===== config.mk =====
export PLATFORM = ihp-sg13g2
export DESIGN_NAME = power_seq_ctrl
export DESIGN_NICKNAME = d
export VERILOG_FILES = /design/src/rtl/power_seq_ctrl.sv
export SDC_FILE = /design/constraint.sdc
export NUM_CORES = 1
export LEC_CHECK = 0
export CAP_MARGIN = 10
export CORE_AREA = 18 18 108 94
export DETAILED_ROUTE_END_ITERATION = 7
export DIE_AREA = 0 0 126 112
export DONT_BUFFER_PORTS = 1
export GPL_ROUTABILITY_DRIVEN = 0
export SETUP_SLACK_MARGIN = 0.15
export SKIP_LAST_GASP = 1
export SLEW_MARGIN = 40
export SYNTH_ARGS = -nofsm -noshare
export SYNTH_HDL_FRONTEND = slang
export SYNTH_SLANG_ARGS = --single-unit

===== constraint.sdc =====
create_clock -name CLK -period 1.3 [get_ports CLK]
set_input_delay 0.13 -clock CLK [delete_from_list [all_inputs] [get_ports CLK]]
set_output_delay 0.13 -clock CLK [all_outputs]
set_load 0.02 [all_outputs]

===== src/rtl/power_seq_ctrl.sv =====
`default_nettype none
// ============================================================================
// Module      : power_seq_ctrl
// Description : Per-domain power sequencer. Each domain runs its own Moore
//               FSM that walks a rail down (ON -> ISO -> RET -> OFF) and back
//               up (OFF -> PUP -> RREL -> ON). A shared power-up token makes
//               sure that at most one domain is in PUP at a time, which limits
//               inrush current.
// Ports       : CLK      - clock, rising-edge active
//               RST      - asynchronous active-high reset (all domains -> ON)
//               p_flag   - per-domain power-down request (1 = off, 0 = on)
//               pwr_ack  - per-domain power-switch "rail good" acknowledge
//               iso_en   - per-domain isolation enable
//               ret_en   - per-domain retention save enable
//               pse      - per-domain power switch enable (1 = powered)
//               dom_off  - domain is in OFF
//               busy     - domain is in a transitional state
//               err      - sticky power-up acknowledge timeout flag
// Revision    : 1.0 - initial release
// ============================================================================
module power_seq_ctrl #(
  parameter int N_DOM       = 2,
  parameter int STEP_CYC    = 4,
  parameter int ACK_TIMEOUT = 16
) (
  input  logic             CLK,
  input  logic             RST,
  input  logic [N_DOM-1:0] p_flag,
  input  logic [N_DOM-1:0] pwr_ack,
  output logic [N_DOM-1:0] iso_en,
  output logic [N_DOM-1:0] ret_en,
  output logic [N_DOM-1:0] pse,
  output logic [N_DOM-1:0] dom_off,
  output logic [N_DOM-1:0] busy,
  output logic [N_DOM-1:0] err
);

  // Counter spans the larger of the dwell and the ack timeout and saturates.
  localparam int CNT_MAX = (STEP_CYC > ACK_TIMEOUT) ? STEP_CYC : ACK_TIMEOUT;
  localparam int CNT_W   = $clog2(CNT_MAX + 1);

  localparam logic [CNT_W-1:0] C_CNT_ONE  = CNT_W'(1);
  localparam logic [CNT_W-1:0] C_CNT_SAT  = CNT_W'(CNT_MAX);
  localparam logic [CNT_W-1:0] C_STEP_LST = CNT_W'(STEP_CYC - 1);
  localparam logic [CNT_W-1:0] C_ACK_LST  = CNT_W'(ACK_TIMEOUT - 1);

  typedef enum logic [2:0] {
    ST_ON   = 3'd0,
    ST_ISO  = 3'd1,
    ST_RET  = 3'd2,
    ST_OFF  = 3'd3,
    ST_PUP  = 3'd4,
    ST_RREL = 3'd5
  } state_e;

  logic [N_DOM-1:0] pup_active;
  logic [N_DOM-1:0] tok_req;
  logic [N_DOM-1:0] tok_grant;

  // Token: only when nobody is powering up, the lowest requesting index wins
  // (isolate lowest set bit). A domain still in PUP on the edge it leaves
  // holds the token for that edge, so the next domain enters one edge later.
  assign tok_grant = (|pup_active) ? '0 : (tok_req & (~tok_req + N_DOM'(1)));

  for (genvar i = 0; i < N_DOM; i++) begin : g_dom
    state_e           state_q, state_d;
    logic [CNT_W-1:0] cnt_q, cnt_d;
    logic [CNT_W-1:0] cnt_inc;
    logic             ack_seen_q, ack_seen_d;
    logic             err_q, err_d;
    logic [2:0]       out_d; // {iso_en, ret_en, pse}

    assign cnt_inc       = (cnt_q == C_CNT_SAT) ? cnt_q : cnt_q + C_CNT_ONE;
    assign pup_active[i] = (state_q == ST_PUP);
    assign tok_req[i]    = (state_q == ST_OFF) && !p_flag[i];

    always_ff @(posedge CLK or posedge RST) begin
      if (RST) begin
        state_q    <= ST_ON;
        cnt_q      <= '0;
        ack_seen_q <= 1'b0;
        err_q      <= 1'b0;
      end else begin
        state_q    <= state_d;
        cnt_q      <= cnt_d;
        ack_seen_q <= ack_seen_d;
        err_q      <= err_d;
      end
    end

    always_comb begin
      state_d    = state_q;
      cnt_d      = cnt_inc;
      ack_seen_d = ack_seen_q;
      err_d      = err_q;
      unique case (state_q)
        ST_ON: begin
          if (p_flag[i]) state_d = ST_ISO;
        end
        ST_ISO: begin
          if (!p_flag[i])               state_d = ST_ON;
          else if (cnt_q == C_STEP_LST) state_d = ST_RET;
        end
        ST_RET: begin
          if (!p_flag[i])               state_d = ST_RREL;
          else if (cnt_q == C_STEP_LST) state_d = ST_OFF;
        end
        ST_OFF: begin
          if (tok_grant[i]) state_d = ST_PUP;
        end
        ST_PUP: begin
          if (!ack_seen_q) begin
            if (pwr_ack[i]) begin
              // The cycle the ack is first seen is dwell cycle 0.
              ack_seen_d = 1'b1;
              if (STEP_CYC == 1) state_d = ST_RREL;
              else               cnt_d   = C_CNT_ONE;
            end else if (cnt_q == C_ACK_LST) begin
              err_d   = 1'b1;
              state_d = ST_RREL;
            end
          end else if (cnt_q == C_STEP_LST) begin
            state_d = ST_RREL;
          end
        end
        ST_RREL: begin
          if (cnt_q == C_STEP_LST) state_d = ST_ON;
        end
        default: state_d = ST_ON;
      endcase
      // Every state entry starts from a clean counter.
      if (state_d != state_q) begin
        cnt_d      = '0;
        ack_seen_d = 1'b0;
      end
    end

    always_comb begin
      out_d = 3'b001;
      unique case (state_q)
        ST_ON:   out_d = 3'b001;
        ST_ISO:  out_d = 3'b101;
        ST_RET:  out_d = 3'b111;
        ST_OFF:  out_d = 3'b110;
        ST_PUP:  out_d = 3'b111;
        ST_RREL: out_d = 3'b101;
        default: out_d = 3'b001;
      endcase
    end

    assign iso_en[i]  = out_d[2];
    assign ret_en[i]  = out_d[1];
    assign pse[i]     = out_d[0];
    assign dom_off[i] = (state_q == ST_OFF);
    assign busy[i]    = (state_q != ST_ON) && (state_q != ST_OFF);
    assign err[i]     = err_q;
  end

endmodule
`default_nettype wire

===== ihp-sg13g2_excerpts/config.mk =====
# Some lines of ihp-sg13g2/config.mk
# A value set with ?= is a default, which the design's own settings replace.
export DONT_USE_CELLS += \
sg13g2_lgcp_1 \
sg13g2_sighold \
sg13g2_slgcp_1 \
sg13g2_dfrbp_2
export CORE_MARGIN ?= 17.5
export PLACE_DENSITY ?= 0.65
export MIN_ROUTING_LAYER    ?= Metal2
export MAX_ROUTING_LAYER    ?= Metal5

===== ihp-sg13g2_excerpts/tech.lef =====
# Some lines of ihp-sg13g2/lef/sg13g2_tech.lef
LAYER Metal1
  TYPE ROUTING ;
  DIRECTION HORIZONTAL ;
  PITCH 0.42 ;
  WIDTH 0.16 ;
END Metal1
LAYER Metal2
  TYPE ROUTING ;
  DIRECTION VERTICAL ;
  PITCH 0.48 ;
  WIDTH 0.20 ;
END Metal2
LAYER Metal3
  TYPE ROUTING ;
  DIRECTION HORIZONTAL ;
  PITCH 0.42 ;
  WIDTH 0.20 ;
END Metal3
LAYER Metal4
  TYPE ROUTING ;
  DIRECTION VERTICAL ;
  PITCH 0.48 ;
  WIDTH 0.20 ;
END Metal4
LAYER Metal5
  TYPE ROUTING ;
  DIRECTION HORIZONTAL ;
  PITCH 0.42 ;
  WIDTH 0.20 ;
END Metal5
# Some lines of ihp-sg13g2/lef/sg13g2_stdcell.lef
SITE CoreSite
  CLASS CORE ;
  SIZE 0.48 BY 3.78 ;
END CoreSite

===== ihp-sg13g2_excerpts/setRC.tcl =====
# Some lines of ihp-sg13g2/setRC.tcl
# Resistance in kohm and capacitance in pF, per um of wire. Final timing uses extracted values instead.
set_layer_rc -layer Metal2 -resistance 2.53519E-03 -capacitance 1.69121E-04
set_layer_rc -layer Metal3 -resistance 1.54329E-03 -capacitance 1.82832E-04
set_layer_rc -layer Metal4 -resistance 6.31424E-04 -capacitance 1.66454E-04
set_layer_rc -layer Metal5 -resistance 6.84051E-04 -capacitance 8.57431E-05
set_wire_rc -signal -resistance 2.07259E-03 -capacitance 1.73072E-04
set_wire_rc -clock -resistance 2.48603E-03 -capacitance 1.44812E-04

===== ihp-sg13g2_excerpts/cells.lib =====
/* An excerpt, not the whole library; the values are those that the flow read. It holds, for a
   selection of cell families, the type with the most total area after synthesis of run 1. It also
   covers part of the worst setup path after layout of run 1. Delay tables are given for some arcs
   of that path. Further tables are examples, with their first few index points only. Everything
   else is left out. */
/* ihp-sg13g2/lib/sg13g2_stdcell_typ_1p20V_25C.lib */
library (sg13g2_stdcell_typ_1p20V_25C) {
  delay_model : table_lookup;
  capacitive_load_unit (1,pf);
  leakage_power_unit : "1pW";
  time_unit : "1ns";
  voltage_unit : "1V";
  input_threshold_pct_fall : 50;
  input_threshold_pct_rise : 50;
  nom_temperature : 25;
  nom_voltage : 1.2;
  output_threshold_pct_fall : 50;
  output_threshold_pct_rise : 50;
  slew_lower_threshold_pct_fall : 20;
  slew_lower_threshold_pct_rise : 20;
  slew_upper_threshold_pct_fall : 80;
  slew_upper_threshold_pct_rise : 80;
  operating_conditions (sg13g2_stdcell_typ_1p20V_25C) {
    process : 1;
    temperature : 25;
    voltage : 1.2;
  }
  power_lut_template (POWER_7x7ds1) {
    variable_1 : input_transition_time;
    variable_2 : total_output_net_capacitance;
  }
  lu_table_template (TIMING_DELAY_7x7ds1) {
    variable_1 : input_net_transition;
    variable_2 : total_output_net_capacitance;
  }
  power_lut_template (passive_POWER_7x1ds1) {
    variable_1 : input_transition_time;
  }
  cell (sg13g2_a21o_1) {
    area : 12.7008;
    cell_leakage_power : 158.296;
    pin (X) {
      direction : "output";
      function : "((A1*A2)+B1)";
    }
    pin (A1) {
      direction : "input";
      capacitance : 0.00271758;
    }
    pin (A2) {
      direction : "input";
      capacitance : 0.00280734;
    }
    pin (B1) {
      direction : "input";
      capacitance : 0.00263163;
    }
  }
  cell (sg13g2_dfrbpq_1) {
    area : 48.9888;
    cell_leakage_power : 510.516;
    pin (Q) {
      direction : "output";
      function : "IQ";
    }
    pin (CLK) {
      direction : "input";
      capacitance : 0.00276968;
      internal_power () {
        rise_power (passive_POWER_7x1ds1) {
          index_1 ("0.0186, 0.0966, 0.174");
          values ( \
            "0.0110468, 0.0106605, 0.0106869" \
          );
        }
      }
    }
    pin (D) {
      direction : "input";
      capacitance : 0.00141962;
    }
    pin (RESET_B) {
      direction : "input";
      capacitance : 0.00508666;
    }
    ff (IQ,IQN) {
      clear : "RESET_B'";
      clocked_on : "CLK";
      next_state : "D";
    }
  }
  cell (sg13g2_dfrbpq_2) {
    area : 50.8032;
    pin (Q) {
      direction : "output";
      function : "IQ";
      timing () {
        related_pin : "CLK";
        timing_sense : non_unate;
        timing_type : rising_edge;
        cell_fall (TIMING_DELAY_7x7ds1) {
          index_1 ("0.0186, 0.0966, 0.174, 0.3294, 0.6408, 1.263, 2.5074");
          index_2 ("0.001, 0.0468, 0.078, 0.1296, 0.216, 0.36, 0.6");
          values ( \
            "0.166796, 0.229169, 0.264228, 0.321604, 0.417295, 0.576601, 0.841756", \
            "0.204373, 0.266674, 0.301771, 0.359087, 0.454836, 0.614001, 0.879566", \
            "0.229688, 0.291984, 0.327085, 0.384473, 0.480137, 0.639458, 0.904642", \
            "0.266348, 0.328652, 0.363775, 0.42114, 0.516847, 0.676008, 0.941281", \
            "0.317347, 0.379652, 0.414753, 0.472102, 0.567793, 0.727, 0.992259", \
            "0.386113, 0.448498, 0.483598, 0.540978, 0.636648, 0.795895, 1.06114", \
            "0.47277, 0.535037, 0.570129, 0.627507, 0.723248, 0.882508, 1.14765" \
          );
        }
      }
    }
    pin (CLK) {
      direction : "input";
      capacitance : 0.00277906;
    }
    pin (D) {
      direction : "input";
      capacitance : 0.00142328;
    }
    pin (RESET_B) {
      direction : "input";
      capacitance : 0.00513072;
    }
    ff (IQ,IQN) {
      clear : "RESET_B'";
      clocked_on : "CLK";
      next_state : "D";
    }
  }
  cell (sg13g2_nor2_1) {
    area : 7.2576;
    cell_leakage_power : 82.9235;
    pin (Y) {
      direction : "output";
      function : "!(A+B)";
      internal_power () {
        related_pin : "B";
        rise_power (POWER_7x7ds1) {
          index_1 ("0.0186, 0.0966");
          index_2 ("0.001, 0.0234");
          values ( \
            "0.00214703, 0.00254861", \
            "0.00206685, 0.00230515" \
          );
        }
      }
    }
    pin (A) {
      direction : "input";
      capacitance : 0.00304068;
    }
    pin (B) {
      direction : "input";
      capacitance : 0.00291906;
    }
  }
  cell (sg13g2_o21ai_1) {
    area : 9.072;
    cell_leakage_power : 126.64;
    pin (Y) {
      direction : "output";
      function : "!((A1+A2)*B1)";
    }
    pin (A1) {
      direction : "input";
      capacitance : 0.00337155;
    }
    pin (A2) {
      direction : "input";
      capacitance : 0.0033406;
    }
    pin (B1) {
      direction : "input";
      capacitance : 0.00320963;
    }
  }
  cell (sg13g2_or3_1) {
    area : 12.7008;
    pin (X) {
      direction : "output";
      function : "(A+B+C)";
      timing () {
        related_pin : "B";
        timing_sense : positive_unate;
        timing_type : combinational;
        cell_fall (TIMING_DELAY_7x7ds1) {
          index_1 ("0.0186, 0.0966, 0.174, 0.3294, 0.6408, 1.263, 2.5074");
          index_2 ("0.001, 0.0234, 0.039, 0.0648, 0.108, 0.18, 0.3");
          values ( \
            "0.128107, 0.203094, 0.240933, 0.300179, 0.396809, 0.556906, 0.823261", \
            "0.156272, 0.231527, 0.269774, 0.328907, 0.425563, 0.585704, 0.852069", \
            "0.177169, 0.254006, 0.292505, 0.351961, 0.448708, 0.608977, 0.87564", \
            "0.209146, 0.28931, 0.328312, 0.388304, 0.485781, 0.645965, 0.91237", \
            "0.253286, 0.340232, 0.380473, 0.440705, 0.538595, 0.699444, 0.966367", \
            "0.31122, 0.411361, 0.453286, 0.516435, 0.613602, 0.774322, 1.04102", \
            "0.38955, 0.50993, 0.557556, 0.623937, 0.725409, 0.886033, 1.15326" \
          );
        }
      }
    }
    pin (A) {
      direction : "input";
      capacitance : 0.00259423;
    }
    pin (B) {
      direction : "input";
      capacitance : 0.00252763;
    }
    pin (C) {
      direction : "input";
      capacitance : 0.00240308;
    }
  }
}

# --- Cells and area after synthesis of run 1, for the excerpt's cell types ---
synth_cell_usage:
  columns: ["lib_cell", "count", "area_um2"]
  rows:
  - ["dfrbpq_1", 20, 979.8]
  - ["nor2_1", 22, 159.7]
  - ["o21ai_1", 10, 90.7]
  - ["a21o_1", 7, 88.9]
  - ["or3_1", 3, 38.1]
  - ["types not in the excerpt (25)", 100, 983.3]
  - ["all cells", 162, 2340.5]

# --- Worst setup path after layout of run 1, arc by arc ---
# Loads are pin plus wire capacitance. Wire resistance can move a delay away from a plain table lookup.
layout_launch:
  kind: "reg-to-reg"
  launch_clk_at_ns: 0.1836
layout_arcs:
  columns: ["lib_cell", "pins", "edges", "input_wire_delay_ns", "input_slew_ns", "load_cap_pF", "arc_delay_ns"]
  rows:
  - ["dfrbpq_2", "CLK -> Q", "rise -> fall", 0.0000, 0.0385, 0.0128, 0.1924]
  - ["or3_1", "B -> X", "fall -> fall", 0.0002, 0.0329, 0.0148, 0.1793]
  - ["buf_1", "A -> X", "fall -> fall", 0.0002, 0.0696, 0.0052, 0.0846]
  - ["or3_1", "B -> X", "fall -> fall", 0.0001, 0.0271, 0.0123, 0.1690]
  - ["a21oi_2", "A1 -> Y", "fall -> rise", 0.0001, 0.0615, 0.0051, 0.0687]
  - ["o21ai_1", "A2 -> Y", "rise -> fall", 0.0000, 0.0526, 0.0069, 0.0758]
  - ["mux2_2", "S -> X", "fall -> fall", 0.0000, 0.0675, 0.0389, 0.2138]
  - ["nor3_2", "A -> Y", "fall -> rise", 0.0003, 0.0949, 0.0030, 0.1034]
layout_path_end:
  arrival_ns: 1.2714
  t_required_ns: 1.3594
  path_slack_ns: 0.0879

==> flow_summary.ini, run 1 <==
[yosys]
synthesis.nets = 168
yosysSeqAreaShare_pct = 41.9
syn_inst = 162
synth_comb_area_leader = simple AND/OR/NAND/NOR gates
synth_commonest_cells = nor2_1, dfrbpq_1, inv_1, nand2_1
synthSimpleGateAreaFrac_pct = 31.9
syn_avg_cell_area_um2 = 14.4
synth-compound-area-share_pct = 13.3
synthMuxAreaShare_pct = 1.71
yosysTopAreaCell = dfrbpq_1
yosysWarnings = 1
synth_ff_type = dfrbpq_1
ys_types = 30
yosysTopAreaCellShare_pct = 41.9
synth_area_mm2 = 0.00234
synthXorXnorAreaFrac_pct = 4.96
synthMostInstantiatedCell = nor2_1
synth_area_leaders = dfrbpq_1, nor2_1, nor3_1
ys_ff_latch = 20

[layout]
diodes = 0
fin_util_pct = 39.9
nets = 190
final_cells = 182
drive_gt1_share_pct = 16.5
postLayoutCellArea_mm2 = 0.00257
area_growth_pct = 9.92

[route]
dr.first_iter.drc_count = 77
drc = 0
avgViaCountPerCell = 6.46
drtPass1Iterations = 4
num_vias = 1176
postRouteAntennaNets = 0
wl_um = 4460
wl_per_cell_um = 24.5

[grt]
grt_usage_pct = 4.47
top_usage_layer = Metal2
grt_util_metal2_pct = 11.3
grt_pass1_wl_um = 7140
antenna_found_initial = 0
grt_max_degree = 9
use_metal3_pct = 6.98
metal4_usage_pct = 0.171
overflow = 0
grt_pass1_vias = 1153

[clock_network]
numCtsBuffers = 5
path_clk_slew_ns = 0.04
ctsHoldBuffers = 0
cts_max_level = 2
clk_latency_ns = 0.19
clock_path_buffers = 2
clock_sinks = 20
root_buffer = buf_4
cts_tree = done

[critical_path]
rrSetupSlack_ns = 0.09
ff2ff_path_depth = 7
crit_required_ns = 1.36
criticalPathCategory = reg -> reg
r2r_start = g_dom[0].cnt_q[3]
end_kind = flip-flop
reg2reg_to = g_dom[0].cnt_q[2]
critPathLaunchType = flip-flop
crit_fanout = 6
cp.arrival_ns = 1.27

[hold_path]
holdPathEnd = g_dom[1].ack_seen_q
min_path_type = in -> reg
hold_path_depth = 2
min_from = pwr_ack[1]

[floorplan]
fp.coreArea_mm2 = 0.00645
die_w_um = 126
initial_utilization_pct = 36.3
tapCellCount = 0
dieArea_mm2 = 0.0141
dieHeight_um = 112
rows = 19
num_io_pins = 18

[placement]
place_hpwl_um = 3320
detailedPlace.worstSlack_ns = 0.0506
port_buffers = 0
placed_area_mm2 = 0.00236
place_inst = 167

[pwr]
p_per_area_mw_per_mm2 = 948
static-leakage-power_nw = 250
ir_drop_mv = 5.89
total_power_mw = 2.44

[sta]
max_slew_margin_pct = 88.8
worst_pin_slew_ns = 0.280
finalHoldViolations = 0
finalCritPeriodShare_pct = 93.2
drv_slew = 0
max_freq_ghz = 0.825
worst_slack_ns = 0.0879
fin_worst_skew_ns = 0.00430
rsz0062_at_grt = yes
min_period_ns = 1.21
drv_fanout = 0
fin_hold_ws_ns = 0.0643
final-setup-viol-count = 0
finalSetupTns_ns = 0

[run_status]
outcome = finished, final reports clean

[flow_run]
maxCapViolCount = 0
## what timing repair did
item / CTS / global route
pin swaps: 8 / 7
gates resized for setup: 14 / 5
setup endpoints to repair: 13 / 14
setup buffers: 4 / 6
## flip-flops by register name (all words and copies together) (netlist names)
name,cells
g_dom.cnt_q,10
g_dom.state_q,6
g_dom.ack_seen_q,2
g_dom.err_q,2
## power by group
group / switching [mW] / total [mW] / internal (mW)
clock: 0.135 / 0.277 / 0.141
combinational: 0.563 / 0.948 / 0.386
sequential: 0.123 / 1.21 / 1.09
total: 0.822 / 2.44 / 1.62
## area by class of cell
cell class	instances	area [µm²]
timing repair buffer	23	172
clock buffer	5	72.6
fill	413	3870
sequential	20	992
inverter	12	67.1
multi-input combinational	122	1270
## per-layer routing
metal,share of wire (%),wire [µm]
Metal5,0,0
Metal4,4.4,197
Metal3,43,1910
Metal2,53,2360
## worst max path at each step
stage,start,end,slack (ns),cells after the start
floorplan,g_dom[0].cnt_q[0],g_dom[0].cnt_q[3],0.17,6
global placement,g_dom[0].cnt_q[2],g_dom[0].cnt_q[2],0.08,6
detailed placement,g_dom[0].cnt_q[2],g_dom[0].cnt_q[4],0.05,6
CTS,g_dom[0].cnt_q[4],g_dom[0].cnt_q[4],0.09,6
global route,g_dom[1].state_q[1],g_dom[1].ack_seen_q,0.0007,6
finish,g_dom[0].cnt_q[3],g_dom[0].cnt_q[2],0.09,7
## cell usage in the layout, fill, tap and decap left out, types with 3 or more instances in the layout
| cell | instances |
|---|---|
| nor4_1 | 3 |
| a21o_1 | 7 |
| a21oi_1 | 6 |
| nand2_1 | 12 |
| buf_4 | 5 |
| dfrbpq_1 | 13 |
| inv_1 | 11 |
| xor2_1 | 4 |
| xnor2_1 | 4 |
| nand2b_1 | 6 |
| nor2b_1 | 5 |
| or3_1 | 3 |
| and2_1 | 4 |
| o21ai_1 | 10 |
| nand3b_1 | 3 |
| a22oi_1 | 3 |
| nor3_1 | 6 |
| buf_1 | 20 |
| nor3_2 | 5 |
| nand3_1 | 4 |
| dfrbpq_2 | 7 |
| nor2_1 | 20 |
| buf_2 | 3 |
## logic make-up after synthesis
logic type / after synthesis
AO/OA/AOI/OAI: 29
XOR/XNOR: 8
buffers and inverters: 20
flip-flops: 20
multiplexers: 2
AND/OR/NAND/NOR: 83
## worst max-delay path, cell delays in order (launching register included)
cell and delay (ns):
dfrbpq_2 0.19, or3_1 0.18, buf_1 0.08, or3_1 0.17, a21oi_2 0.07, o21ai_1 0.08, mux2_2 0.21, nor3_2 0.10
Power figures use the tool's default switching activity.
==> run 2, diff against run 1 <==
--- a/config.mk
+++ b/config.mk
@@ -11,6 +11,8 @@
 export DIE_AREA = 0 0 126 112
 export DONT_BUFFER_PORTS = 1
 export GPL_ROUTABILITY_DRIVEN = 0
+export GPL_TIMING_DRIVEN = 0
+export MAX_ROUTING_LAYER = Metal4
 export SETUP_SLACK_MARGIN = 0.15
 export SKIP_LAST_GASP = 1
 export SLEW_MARGIN = 40
==> run 2 against run 1 <==
Setup slack got worse by 0.041 ns. Register-to-register slack lost 0.04 ns. Cell area increased by 14%. Cell count increased by 19%. Count of clock-buffer cells in the layout did not move. Sequential power about the same. Non-clock buffer count grew 34. Die area unchanged.
==> flow_summary.ini, run 2 (synthesized netlist as in run 1, its figures left out) <==
[floorplan]
fp.coreArea_mm2 = 0.00645
dieArea_mm2 = 0.0141
rows = 19
dieHeight_um = 112
die_w_um = 126
tapCellCount = 0
initial_utilization_pct = 36.3
num_io_pins = 18

[placement]
detailedPlace.worstSlack_ns = -0.0405
place_hpwl_um = 3100
port_buffers = 0
place_inst = 170

[layout]
top_register = g_dom.cnt_q
diodes = 0
top_regs = g_dom.cnt_q (10), g_dom.state_q (6)
nets = 224
largest_reg_flops = 10
area_growth_pct = 25.8
drive_gt1_share_pct = 25.0
layout_commonest_cell = buf_1
final_cells = 216
most-common-layout-cells = buf_1, nor2_1, nand2_1

[sta]
finalCritPeriodShare_pct = 96.4
drv_fanout = 0
max_freq_ghz = 0.798
fin_hold_ws_ns = 0.0845
drv_slew = 0
finalSetupTns_ns = 0
max_slew_margin_pct = 87.6
min_period_ns = 1.25
rsz0062_at_grt = yes
fin_worst_skew_ns = 0.00213
final-setup-viol-count = 0
worst_slack_ns = 0.0467
worst_pin_slew_ns = 0.310
finalHoldViolations = 0

[clock_network]
root_buffer = buf_4
clock_sinks = 20
cts_max_level = 2
path_clk_slew_ns = 0.04
clk_latency_ns = 0.19
cts_tree = done
clock_path_buffers = 2
numCtsBuffers = 5

[route]
route.metal3.wl_um = 2140
drt-metal2-wl_um = 2660
wl_per_cell_um = 22.5
num_vias = 1269
postRouteAntennaNets = 0
wl_um = 4850
dr.first_iter.drc_count = 45
avgViaCountPerCell = 5.88
route.metal4.wl_um = 48
highest_layer = Metal4
drtPass1Iterations = 4
drc = 0

[grt]
grt_pass1_vias = 1215
overflow = 0
antenna_found_initial = 0
grt_pass1_wl_um = 7450
grt_max_degree = 9
grt_usage_pct = 6.60

[pwr]
static-leakage-power_nw = 230
total_power_mw = 2.69
p_per_area_mw_per_mm2 = 914
ir_drop_mv = 5.00

[critical_path]
criticalPathCategory = reg -> reg
crit_required_ns = 1.36
cp.arrival_ns = 1.31
critPathLaunchType = flip-flop
crit_fanout = 6
end_kind = flip-flop

[run_status]
outcome = finished, final reports clean

[flow_run]
maxCapViolCount = 0

[hold_path]
min_path_type = in -> reg
run 2: layer usage:
layer   global-route usage [%]  vias up
Metal1                       -      674
Metal2                    11.6      581
Metal3                    7.79       14
Metal4                       0        0
Metal5                       -        -
run 2: timing repair:
action / 4_1_cts / 5_1_grt
hold buffers: 0 / 0
resized for setup: 27 / 18
setup endpoints to repair: 16 / 19
endpoints found under the hold margin: 0 / 0
setup buffers: 30 / 11
pin swaps: 16 / 16
run 2: final cells by class:
| class | instances | area, µm² |
|---|---|---|
| fill | 410 | 3500 |
| multi-input combinational | 122 | 1300 |
| sequential | 20 | 998 |
| timing repair buffer | 49 | 406 |
| buffer | 8 | 98.0 |
| inverter | 12 | 74.4 |
| clock buffer | 5 | 72.6 |
run 2: critical path, stage by stage (launching register included):
cell	delay, ns
dfrbpq_2	0.20
or3_1	0.18
buf_1	0.09
or3_1	0.16
a21oi_2	0.07
o21ai_1	0.09
mux2_2	0.23
o21ai_1	0.10
run 2: metrics by stage:
| step | utilization, % | area, µm² |
|---|---|---|
| final | 45.7 | 2940 |
| after global routing | 45.7 | 2940 |
| after CTS | 43.2 | 2790 |
| after floorplan | - | 2340 |
| after global placement | 36.3 | 2340 |
| after detailed placement | 37.2 | 2400 |
run 2: worst paths after layout:
kind                              startpoint  slack, ns                   to  depth (start not counted)
setup / recovery           g_dom[0].cnt_q[2]       0.05  g_dom[0].ack_seen_q                          7
hold / removal                    pwr_ack[0]       0.08       g_dom[0].err_q                          3
setup reg to reg           g_dom[0].cnt_q[2]       0.05  g_dom[0].ack_seen_q                          7
hold reg to reg               g_dom[0].err_q       0.28       g_dom[0].err_q                          1
max in group asynchronous                RST       0.89  g_dom[0].state_q[2]                          2
min in group asynchronous                RST       0.26    g_dom[0].cnt_q[3]                          2
run 2: power by group:
| group | total [mW] | internal [mW] | switching [mW] |
|---|---|---|---|
| clock | 0.274 | 0.141 | 0.133 |
| combinational | 1.21 | 0.555 | 0.658 |
| sequential | 1.20 | 1.10 | 0.106 |
==> run 3, diff against run 2 <==
--- a/config.mk
+++ b/config.mk
@@ -7,11 +7,11 @@
 export LEC_CHECK = 0
 export CAP_MARGIN = 10
 export CORE_AREA = 18 18 108 94
+export CTS_CLUSTER_DIAMETER = 40
 export DETAILED_ROUTE_END_ITERATION = 7
 export DIE_AREA = 0 0 126 112
 export DONT_BUFFER_PORTS = 1
 export GPL_ROUTABILITY_DRIVEN = 0
-export GPL_TIMING_DRIVEN = 0
 export MAX_ROUTING_LAYER = Metal4
 export SETUP_SLACK_MARGIN = 0.15
 export SKIP_LAST_GASP = 1
==> run 3 against run 2 <==
Clock skew up 0.0016 ns. Sequential share of layout area up 3.7 points. Clock power about the same. Cell area down 9.3%. Setup slack better by 0.037 ns. Fmax up 3.1%. Die area unchanged. First-iteration DRC count up 98%.
==> flow_summary.ini, run 3 (synthesized netlist as in run 1, its figures left out) <==
[floorplan]
initial_utilization_pct = 36.3
rows = 19
dieArea_mm2 = 0.0141
num_io_pins = 18
die_w_um = 126
fp.coreArea_mm2 = 0.00645
dieHeight_um = 112
tapCellCount = 0

[layout]
top_regs = g_dom.cnt_q (10), g_dom.state_q (6)
drive_gt1_share_pct = 24.3
largest_reg_flops = 10
area_growth_pct = 14.1
fin_util_pct = 41.4
layout_commonest_cell = buf_1
diodes = 0
final_cells = 189
top_register = g_dom.cnt_q
nets = 197
most-common-layout-cells = buf_1, nor2_1, dfrbpq_2
postLayoutCellArea_mm2 = 0.00267

[route]
route.metal4.wl_um = 108
dr.first_iter.drc_count = 89
wl_um = 4550
drt-metal2-wl_um = 2530
route.metal3.wl_um = 1910
avgViaCountPerCell = 6.40
num_vias = 1209
wl_per_cell_um = 24.1
drtPass1Iterations = 4
drc = 0
postRouteAntennaNets = 0

[pwr]
p_int_mw = 1.66
ir_drop_mv = 7.66
static-leakage-power_nw = 246
p_clk_share_pct = 11.0
total_power_mw = 2.52
p_per_area_mw_per_mm2 = 942
power_frac_comb_pct = 40.1
p_seq_share_pct = 48.9
p_sw_mw = 0.860
p_sw_share_pct = 34.2

[critical_path]
end_kind = flip-flop
criticalPathCategory = reg -> reg
crit_required_ns = 1.37
worstPathCellList = nor3_2 > a21oi_1 > or4_1 > a22oi_1 > mux2_2 > nor2_2
critPathLaunchType = flip-flop
cp.arrival_ns = 1.28
cpMaxStageDelayCell = mux2_2
crit_fanout = 6
cp_top_family = simple AND/OR/NAND/NOR gates
critPathMaxStageDelay_ns = 0.27
cp_num_buf_inv = 0

[sta]
min_period_ns = 1.22
worst_pin_slew_ns = 0.282
max_slew_margin_pct = 88.8
fin_worst_skew_ns = 0.00374
fin_hold_ws_ns = 0.0810
final-setup-viol-count = 0
worst_slack_ns = 0.0839
finalSetupTns_ns = 0
finalCritPeriodShare_pct = 93.5
rsz0062_at_grt = yes
drv_slew = 0
drv_fanout = 0
max_freq_ghz = 0.822
finalHoldViolations = 0

[clock_network]
root_buffer = buf_4
clock_sinks = 20
numCtsBuffers = 5
ctsHoldBuffers = 0
cts_tree = done
path_clk_slew_ns = 0.04
clk_latency_ns = 0.19
clock_path_buffers = 2
cts_max_level = 2

[grt]
grt_pass1_wl_um = 7180
grt_pass1_vias = 1168
grt_usage_pct = 6.23
grt_max_degree = 9
antenna_found_initial = 0
overflow = 0

[hold_path]
min_path_type = in -> reg

[placement]
placed_area_mm2 = 0.00236
place_inst = 167
place_hpwl_um = 3320
detailedPlace.worstSlack_ns = 0.0506
port_buffers = 0

[run_status]
outcome = finished, final reports clean

[flow_run]
maxCapViolCount = 0
[run 3: cell count changes in the layout (fill, tap and decap cells not counted), sizes merged]
cell,previous run,this run
buf,62,35
[run 3: routing by layer]
layer | share of wire [%] | global-route usage (%)
Metal5 | 0 | -
Metal4 | 2.4 | 0.137
Metal3 | 42 | 6.98
Metal2 | 56 | 11.3
[run 3: repair_timing]
action | CTS | global route
setup buffers | 4 | 13
endpoints found under the setup margin | 13 | 14
resized for setup | 14 | 21
pin swaps | 8 | 15
[run 3: cell type report]
cell class                      count  area, µm²
Timing Repair Buffer               30        223
Multi-Input combinational cell    122       1300
Clock buffer                        5       72.6
Sequential cell                    20       1010
Inverter                           12       68.9
Fill cell                         409       3780
[run 3: final timing paths]
kind	startpoint	endpoint	slack (ns)	cells past startpoint
worst max-delay path	g_dom[1].cnt_q[3]	g_dom[1].cnt_q[1]	0.08	6
worst min-delay path	p_flag[0]	g_dom[0].state_q[1]	0.08	2
worst max register to register	g_dom[1].cnt_q[3]	g_dom[1].cnt_q[1]	0.08	6
worst min register to register	g_dom[1].state_q[2]	g_dom[1].state_q[1]	0.30	1
max in group asynchronous	RST	g_dom[0].state_q[2]	0.79	2
min in group asynchronous	RST	g_dom[1].cnt_q[1]	0.20	1
[run 3: power by group through the flow]
stage / clock (mW) / combinational (mW) / sequential, mW
2_1_floorplan: 0 / 0.726 / 1.17
3_3_place_gp: 0 / 0.838 / 1.21
3_5_place_dp: 0 / 0.862 / 1.22
4_1_cts: 0.281 / 0.914 / 1.21
5_1_grt: 0.310 / 1.12 / 1.25
6_report: 0.276 / 1.01 / 1.23
